===== src/rtl/instr_loader.sv =====
// instr_loader: write-side companion to the instruction memory.
// Accepts decoded instruction triples (op, r1, r2) over a valid/ready
// handshake, packs each one into a 9-bit word {op, r1, r2}, and writes
// the words to consecutive memory addresses starting at a programmable base.
//
// Ports:
//   clk        system clock, rising edge
//   reset      synchronous active-high reset
//   start      one-cycle load request, honoured only in IDLE
//   base_addr  first write address, sampled on accepted start
//   count      number of words to load (0..2**PC_BITS), sampled on accepted start
//   in_valid   source presents a triple
//   in_ready   loader accepts a triple this cycle (high in LOAD)
//   in_op/in_r1/in_r2  instruction fields
//   wr_en/wr_addr/wr_data  registered memory write port (one cycle after accept)
//   busy       high from accepted start through the done cycle (stalls fetch)
//   done       one-cycle completion pulse, coincides with the final write
//   wrap_err   sticky: write address wrapped with words still remaining
//   checksum   (INSTR_LOADER_CHECKSUM_EN only) running XOR of words written
//
// Optional feature macro: INSTR_LOADER_CHECKSUM_EN
module instr_loader #(
  parameter int PC_BITS   = 12,
  parameter int WORD_BITS = 9
) (
  input  logic                 clk,
  input  logic                 reset,
  input  logic                 start,
  input  logic [PC_BITS-1:0]   base_addr,
  input  logic [PC_BITS:0]     count,
  input  logic                 in_valid,
  output logic                 in_ready,
  input  logic [2:0]           in_op,
  input  logic [2:0]           in_r1,
  input  logic [2:0]           in_r2,
  output logic                 wr_en,
  output logic [PC_BITS-1:0]   wr_addr,
  output logic [WORD_BITS-1:0] wr_data,
  output logic                 busy,
  output logic                 done,
  output logic                 wrap_err
`ifdef INSTR_LOADER_CHECKSUM_EN
  ,
  output logic [WORD_BITS-1:0] checksum
`endif
);

  if (WORD_BITS != 9) begin : g_bad_word_bits
    $error("instr_loader: WORD_BITS must be 9 (3+3+3)");
  end

  typedef enum logic [1:0] {ST_IDLE, ST_LOAD, ST_DONE} state_t;

  state_t                 state_q, state_d;
  logic [PC_BITS-1:0]     addr_q, addr_d;
  logic [PC_BITS:0]       rem_q, rem_d;
  logic                   wr_en_q, wr_en_d;
  logic [PC_BITS-1:0]     wr_addr_q, wr_addr_d;
  logic [WORD_BITS-1:0]   wr_data_q, wr_data_d;
  logic                   wrap_q, wrap_d;
  logic [WORD_BITS-1:0]   word;
`ifdef INSTR_LOADER_CHECKSUM_EN
  logic [WORD_BITS-1:0]   cks_q, cks_d;
`endif

  assign word = {in_op, in_r1, in_r2};

  always_comb begin
    state_d   = state_q;
    addr_d    = addr_q;
    rem_d     = rem_q;
    wr_en_d   = 1'b0;
    wr_addr_d = wr_addr_q;
    wr_data_d = wr_data_q;
    wrap_d    = wrap_q;
`ifdef INSTR_LOADER_CHECKSUM_EN
    cks_d     = cks_q;
`endif
    unique case (state_q)
      ST_IDLE: begin
        if (start) begin
          addr_d  = base_addr;
          rem_d   = count;
          wrap_d  = 1'b0;
`ifdef INSTR_LOADER_CHECKSUM_EN
          cks_d   = '0;
`endif
          state_d = (count != '0) ? ST_LOAD : ST_DONE;
        end
      end
      ST_LOAD: begin
        if (in_valid) begin
          wr_en_d   = 1'b1;
          wr_addr_d = addr_q;
          wr_data_d = word;
          addr_d    = addr_q + PC_BITS'(1);
          rem_d     = rem_q - (PC_BITS+1)'(1);
          // Wrapping on the last word is a legitimate full-memory fill,
          // so the flag needs words still pending after this one.
          if (addr_q == '1 && rem_q != (PC_BITS+1)'(1)) wrap_d = 1'b1;
`ifdef INSTR_LOADER_CHECKSUM_EN
          cks_d     = cks_q ^ word;
`endif
          if (rem_q == (PC_BITS+1)'(1)) state_d = ST_DONE;
        end
      end
      ST_DONE: state_d = ST_IDLE;
      default: state_d = ST_IDLE;
    endcase
  end

  always_ff @(posedge clk) begin
    if (reset) begin
      state_q   <= ST_IDLE;
      addr_q    <= '0;
      rem_q     <= '0;
      wr_en_q   <= 1'b0;
      wr_addr_q <= '0;
      wr_data_q <= '0;
      wrap_q    <= 1'b0;
`ifdef INSTR_LOADER_CHECKSUM_EN
      cks_q     <= '0;
`endif
    end else begin
      state_q   <= state_d;
      addr_q    <= addr_d;
      rem_q     <= rem_d;
      wr_en_q   <= wr_en_d;
      wr_addr_q <= wr_addr_d;
      wr_data_q <= wr_data_d;
      wrap_q    <= wrap_d;
`ifdef INSTR_LOADER_CHECKSUM_EN
      cks_q     <= cks_d;
`endif
    end
  end

  assign in_ready = (state_q == ST_LOAD);
  assign done     = (state_q == ST_DONE);
  // busy rises combinationally with the accepted start so fetch stalls
  // in the very cycle the load is requested.
  assign busy     = (state_q == ST_IDLE) ? start : 1'b1;
  assign wr_en    = wr_en_q;
  assign wr_addr  = wr_addr_q;
  assign wr_data  = wr_data_q;
  assign wrap_err = wrap_q;
`ifdef INSTR_LOADER_CHECKSUM_EN
  assign checksum = cks_q;
`endif

endmodule


===== config.mk =====
export PLATFORM = asap7
export DESIGN_NAME = instr_loader
export DESIGN_NICKNAME = d
export VERILOG_FILES = /design/src/rtl/instr_loader.sv
export SDC_FILE = /design/constraint.sdc
export NUM_CORES = 1
export LEC_CHECK = 0
export ABC_AREA = 1
export BUFFER_PORTS_ARGS = -buffer_cell BUFx4_ASAP7_75t_R
export CAP_MARGIN = 20
export CORE_ASPECT_RATIO = 1.1
export CORE_MARGIN = 1.2
export CORE_UTILIZATION = 45
export CORNER = BC
export DETAILED_ROUTE_END_ITERATION = 10
export GPL_TIMING_DRIVEN = 1
export HOLD_SLACK_MARGIN = 5.0
export PLACE_DENSITY = 0.78
export SLEW_MARGIN = 40
export SYNTH_ARGS = -nofsm -noshare
export SYNTH_HDL_FRONTEND = slang
export SYNTH_SLANG_ARGS = --single-unit

===== constraint.sdc =====
# times in ps, capacitances in fF
create_clock -name clk -period 370 [get_ports clk]
set_clock_uncertainty 20 [all_clocks]
set_input_delay 37 -clock clk [delete_from_list [all_inputs] [get_ports clk]]
set_output_delay 37 -clock clk [all_outputs]
set_load 5 [all_outputs]

==> results.cfg, run 1 <==
[timing]
setup_viol = 0
slew_headroom_pct = 43.62
hold_viol_final = 0
fin_tns_setup_ps = 0
period_share_pct = 73.72
rsz0062_at_grt = no
finalCriticalPeriod_ps = 272.8
fmax_mhz = 3666
worst_pin_slew_ps = 180.4
holdWs_ps = 6.101
drv_slew = 0

[worst_setup_path]
crit_fanout = 29
required_ps = 313
crit_type = reg -> out
cp.arrival_ps = 216
end_kind = output port
crit_path_start_kind = flop
r2r_slack_ps = 105

[drt]
first_pass_iters = 4
vias = 3204
routed_via_density = 6.150
drtIter0Drc = 68
drt-total-wl_um = 837
drt-wirelength-per-cell_um = 1.607
drc_errors = 0
ant_nets = 0

[place]
gp_congestion = 0.5342
numPortBuffers = 63
hpwl_um = 598.4

[die]
die_w_um = 11.64
pin_count = 64
num_rows = 37
die_y_um = 12.57
start_util_pct = 46.11
core_sq_um = 91.71
dieArea_sq_um = 146.3

[synth]
yosysSeqAreaShare_pct = 34.48
yosysTopAreaCell = DFFHQNx1
synth_top_area_share_pct = 34.48
synthTopCellsByArea = DFFHQNx1 34%, OA21x2 14%, AOI21x1 8.3%
synth_warnings = 1
ys_ff_latch = 50
syn_area_sq_um = 42.28
syn_nets = 388
post_synth.cell_area_avg_sq_um = 0.1208
ys_types = 27
postSynthCellCount = 350
ys.flop_type = DFFHQNx1
ys_async_sr_fraction_pct = 0

[finish]
drive_above_1_share_pct = 42.95
antenna_cells = 0
syn_to_final_growth_pct = 26.52
layout.nets = 484
final_common_cell = BUFx4
fill_cells = 487
final_cell_mix = 63 x BUFx4, 56 x OA21x2, 50 x INVx1, 50 x DFFHQNx1, 48 x BUFx2

[clock_tree]
cts.sinks = 50
clock_latency_ps = 43
htreeDepth = 2
cts_buffer_depth = 2
cts_setup_buffers = 0
cts_buffers = 5
path_clk_slew_ps = 36
cts_tree = built
root_buffer = BUFx2

[global_routing]
grt_max_degree = 30
grt_usage_pct = 7.142
grt_pass1_wl_um = 1405
grt.overflow.total = 0
grt_pass1_vias = 3162

[power]
p_clk_share_pct = 21.8
internal_power_uw = 391.3
pwr-share-comb_pct = 36.0
p_leak_nw = 31.60
power_per_cell_area_nw_per_um2 = 11090
ir_drop_v = 0.003533
swShare_pct = 34.06
total_power_uw = 593.5
pwr-share-seq_pct = 42.2
switchingPower_uw = 202.1

[hold_path]
worstHoldPathType = in -> reg

[status]
outcome = finished clean

[flow_run]
cap_violations = 0
## logic make-up after synthesis
group,count (synthesis),share of synthesized area (%)
AO/OA/AOI/OAI,136,34.59
XOR/XNOR,3,1.138
buffers and inverters,70,9.138
flip-flops,50,34.48
AND/OR/NAND/NOR,91,20.66
## cell type report
cell class / instances / area (sq um) / share of cell area [%]
multi-input combinational: 230 / 23.84 / 44.56
sequential: 50 / 14.58 / 27.26
timing repair buffer: 107 / 9.667 / 18.07
inverter: 52 / 2.304 / 4.306
tap: 74 / 2.158 / 4.034
clock buffer: 7 / 0.8748 / 1.635
clock inverter: 1 / 0.07290 / 0.1363
## layer usage
metal  track usage, %  routed length [um]
M7                  0                   0
M6                  0                   0
M5              2.528                  42
M4              1.848                  58
M3              15.43                 428
M2              14.67                 307
## stage by stage
stage | instance area (sq um) | utilization, % | std cells | setup slack, ps
after global placement | 49.48 | 53.96 | 471 | 112.7
after global routing | 53.49 | 58.33 | 521 | 87.84
final | 53.49 | 58.33 | 521 | 97.25
after CTS | 53.28 | 58.09 | 518 | 96.61
after floorplan | 42.28 | - | 350 | 164.4
after detailed placement | 49.48 | 53.96 | 471 | 109.6
## worst paths after layout
path | from | endpoint | cells past startpoint
max | state_q[1] | in_ready | 4
min reg2reg | wrap_err | wrap_err | 1
min | base_addr[9] | addr_q[9] | 5
max reg2reg | state_q[0] | rem_q[12] | 7
## Yosys cell counts, types with 3 or more instances
cell type,count
AND2x2,7
AND3x1,3
AO21x1,25
AOI21x1,30
BUFx2,13
DFFHQNx1,50
INVx1,50
NAND2x1,32
NAND2x2,3
NAND3x1,4
NOR2x1,30
OA21x2,56
OAI21x1,20
OR2x2,4
XOR2x2,3
## state kept, by name (all words and copies together) (netlist names)
signal / count
addr_q: 12
rem_q: 13
state_q: 2
wr_addr: 12
wr_data: 9
wr_en: 1
wrap_err: 1
## power by group through the flow
stage / Sequential, mW / Clock (mW) / Combinational [mW]
detailed placement: 0.258 / 0 / 0.204
global placement: 0.258 / 0 / 0.202
floorplan: 0.256 / 0 / 0.167
global route: 0.252 / 0.136 / 0.223
finish: 0.250 / 0.129 / 0.214
CTS: 0.251 / 0.130 / 0.214
## what timing repair did
action                                 CTS  global route
hold buffers                            39             3
gates resized for setup                  0             0
endpoints found under the hold margin   32             3
## worst max-delay path, stage by stage, from the launching register on
cell      delay, ps
DFFHQNx1         65
INVx2            11
NOR2x1           14
BUFx3            41
BUFx4            37
No activity file was read; power rests on OpenSTA's default activity.
==> run 2: changes to the inputs <==
- clock period: 370 -> 270 ps (I/O delays scaled with it)
==> results.cfg, run 2 (synthesis gave the netlist of run 1 again) <==
[drt]
drt-total-wl_um = 899
first_pass_iters = 4
drtIter0Drc = 40
drt-wirelength-per-cell_um = 1.574
routed_via_density = 5.988
ant_nets = 0
vias = 3419
drc_errors = 0

[flow_run]
cap_violations = 0

[clock_tree]
htreeDepth = 2
cts_buffers = 5
cts_buffer_depth = 2
clock_latency_ps = 45
cts_tree = built
root_buffer = BUFx2
cts.sinks = 50
path_clk_slew_ps = 38

[worst_setup_path]
crit_fanout = 29
crit_type = reg -> out
end_kind = output port
required_ps = 223
crit_path_start_kind = flop
critPathLaunch = state_q[1]
r2r-start = state_q[0]
cp.arrival_ps = 216
ff2ff_path_depth = 8

[place]
gp_congestion = 0.5435
dp_cells = 474
pre_cts_slack_ps = 40.50
numPortBuffers = 63
hpwl_um = 608.2

[die]
die_w_um = 11.64
num_rows = 37
core_sq_um = 91.71
pin_count = 64
dieArea_sq_um = 146.3
die_y_um = 12.57
start_util_pct = 46.11

[hold_path]
worstHoldPathType = in -> reg
hold_start = count[0]
min_path_cells = 4

[global_routing]
grt_pass1_wl_um = 1519
grt_usage_pct = 7.763
grt_max_degree = 30
grt.overflow.total = 0
grt_pass1_vias = 3479

[timing]
hold_viol_final = 0
setup_viol = 0
rsz0062_at_grt = no
fin_tns_setup_ps = 0
period_share_pct = 97.35
worst_pin_slew_ps = 94.32
fmax_mhz = 3804
worst_slack_ps = 7.147
slew_headroom_pct = 70.52
finalCriticalPeriod_ps = 262.9
drv_slew = 0

[finish]
drive_above_1_share_pct = 48.89
multi_input_area_sq_um = 23.84
largest_register = rem_q
final_util_pct = 63.10
largest_reg_flops = 13
seq_area_sq_um = 14.59
final_cell_mix = 94 x BUFx2, 63 x BUFx4, 56 x OA21x2
layout.nets = 534
instances_no_fill = 571
antenna_cells = 0
fill_cells = 460
final_common_cell = BUFx2
syn_to_final_growth_pct = 36.86

[status]
outcome = finished clean

[power]
ir_drop_v = 0.005937
total_power_uw = 891.3
p_leak_nw = 34.66
power_per_cell_area_nw_per_um2 = 15400
## run 2: cell count changes in the layout (fill, tap and decap cells not counted), sizes merged
cell / change
BUF: +50
INV: -1
CKINVDC: +1
## run 2: where the power goes
| group | internal [mW] | total (mW) | switching (mW) |
|---|---|---|---|
| clock network | 0.129 | 0.233 | 0.104 |
| registers | 0.320 | 0.344 | 0.0234 |
| logic | 0.149 | 0.315 | 0.165 |
| total | 0.599 | 0.891 | 0.293 |
## run 2: final cells by class
cell class	count	share of cell area [%]
Multi-Input combinational cell	230	41.19
Sequential cell	50	25.22
Timing Repair Buffer	157	23.18
Inverter	52	3.981
Tap cell	74	3.729
Clock buffer	7	2.142
Clock inverter	1	0.5543
## run 2: path summary, 6_finish.rpt
kind / endpoint / slack [ps]
max: in_ready / 7
min: rem_q[0] / 7
max reg2reg: addr_q[2] / 36
min reg2reg: wrap_err / 21
## run 2: layer usage
metal	wire, um	global-route usage, %	up-vias
M7	0	0	-
M6	0	0	0
M5	41	2.721	0
M4	67	1.712	48
M3	471	17.11	162
M2	318	15.86	1779
M1	-	-	1430
## run 2: critical path, cell delays in order (launching register included)
cell and delay [ps]:
DFFHQNx2 63, INVx2 10, NOR2x1 13, BUFx3 38, BUFx4 38
## run 2: what timing repair did
item,4_1_cts,5_1_grt
setup buffers,0,0
hold endpoints to repair,37,1
setup endpoints to repair,0,1
resized for setup,0,1
hold buffers,88,1
## run 2: metrics by stage
stage | hold WS [ps] | area [sq um]
after floorplan | 11.55 | 42.28
after global placement | 18.56 | 49.81
after detailed placement | 19.45 | 49.81
after CTS | 5.379 | 57.78
after global routing | 5.227 | 57.87
final | 6.902 | 57.87
==> run 3: changes to the inputs <==
- PLACE_DENSITY: 0.78 -> 0.81
- REMOVE_ABC_BUFFERS: default -> 1
- clock period: 270 -> 240 ps (I/O delays scaled with it)
==> results.cfg, run 3 (synthesis gave the netlist of run 1 again) <==
[status]
outcome = finished clean

[clock_tree]
cts_setup_buffers = 0
cts.sinks = 50
cts_tree = built
root_buffer = BUFx2
path_clk_slew_ps = 36
htreeDepth = 2
cts_buffers = 5
cts_buffer_depth = 2
clock_latency_ps = 44

[drt]
drt-total-wl_um = 900
drt-wirelength-per-cell_um = 1.560
first_pass_iters = 4
drc_errors = 0
vias = 3442
drtIter0Drc = 107
ant_nets = 0
routed_via_density = 5.965

[finish]
final_common_cell = BUFx2
layout.nets = 540
largest_reg_flops = 13
final_cell_mix = 97 x BUFx2, 63 x BUFx4, 56 x OA21x2
largest_register = rem_q
seq_area_sq_um = 14.59
final_util_pct = 62.75
antenna_cells = 0
fill_cells = 474
drive_above_1_share_pct = 49.50
syn_to_final_growth_pct = 36.10
multi_input_area_sq_um = 23.84

[worst_setup_path]
crit_type = reg -> out
ff2ff_path_depth = 8
critPathLaunch = state_q[1]
r2r_slack_ps = 8
crit_path_start_kind = flop
r2r-end = addr_q[8]
cp.arrival_ps = 195
required_ps = 196
end_kind = output port
r2r-start = state_q[1]
crit_fanout = 29
critPathCapture = in_ready

[place]
numPortBuffers = 63
gp_congestion = 0.5644
pre_cts_slack_ps = 22.95
hpwl_um = 610

[timing]
fmax_mhz = 4185
setup_viol = 0
worst_slack_ps = 1.042
slew_headroom_pct = 77.09
hold_viol_final = 0
worst_pin_slew_ps = 73.32
rsz0062_at_grt = no
drv_slew = 0
period_share_pct = 99.57
finalCriticalPeriod_ps = 239.0

[die]
pin_count = 64
die_w_um = 11.64
core_sq_um = 91.71
die_y_um = 12.57
dieArea_sq_um = 146.3
start_util_pct = 46.11
num_rows = 37

[global_routing]
grt.overflow.total = 0
grt_usage_pct = 7.583
grt_pass1_wl_um = 1502
grt_max_degree = 30
grt_pass1_vias = 3361

[flow_run]
cap_violations = 0

[hold_path]
worstHoldPathType = in -> reg

[power]
p_leak_nw = 34.39
power_per_cell_area_nw_per_um2 = 15760
ir_drop_v = 0.004383
total_power_uw = 907.0
-- run 3: worst min path at each step --
stage	depth (start not counted)	slack, ps	end	start
4_1_cts	6	5	addr_q[9]	base_addr[9]
2_1_floorplan	1	-1	addr_q[11]	reset
5_1_grt	5	6	addr_q[7]	base_addr[7]
6_report	5	7	addr_q[7]	base_addr[7]
3_3_place_gp	1	16	wrap_err	wrap_err
3_5_place_dp	1	16	wrap_err	wrap_err
-- run 3: repair_timing --
item,in CTS,in global routing
endpoints found under the hold margin,38,3
setup endpoints to repair,0,1
hold buffers,89,3
resized for setup,0,1
-- run 3: metal layers --
| metal | global-route usage, % | up-vias | wire length [um] |
|---|---|---|---|
| M2 | 16.18 | 1809 | 339 |
| M1 | - | 1442 | - |
| M3 | 16.29 | 159 | 453 |
| M7 | 0 | - | 0 |
| M6 | 0 | 0 | 0 |
| M4 | 2.364 | 32 | 83 |
| M5 | 1.759 | 0 | 23 |
-- run 3: power breakdown --
| group | internal (mW) | switching [mW] |
|---|---|---|
| clock | 0.0526 | 0.110 |
| combinational | 0.172 | 0.187 |
| sequential | 0.360 | 0.0260 |
-- run 3: per-stage QoR --
stage	instances	instance area, sq um	hold WS [ps]	setup TNS (ps)
CTS	574	57.31	5.146	0
global placement	477	50.13	16.27	0
global route	577	57.55	6.214	0
detailed placement	477	50.13	16.46	0
floorplan	332	40.72	-1.266	-2815
finish	577	57.55	6.743	0
-- run 3: area by class of cell --
type	instances	area share (%)
clock inverter	1	0.1773
tap	74	3.750
inverter	52	4.003
sequential	50	25.36
timing repair buffer	163	24.25
clock buffer	7	1.039
multi-input combinational	230	41.42
-- run 3: worst max-delay path: stages, from the launching register on --
cell and delay [ps]:
DFFHQNx1 55, INVx2 10, NOR2x1 15, BUFx6f 25
BUFx4 34
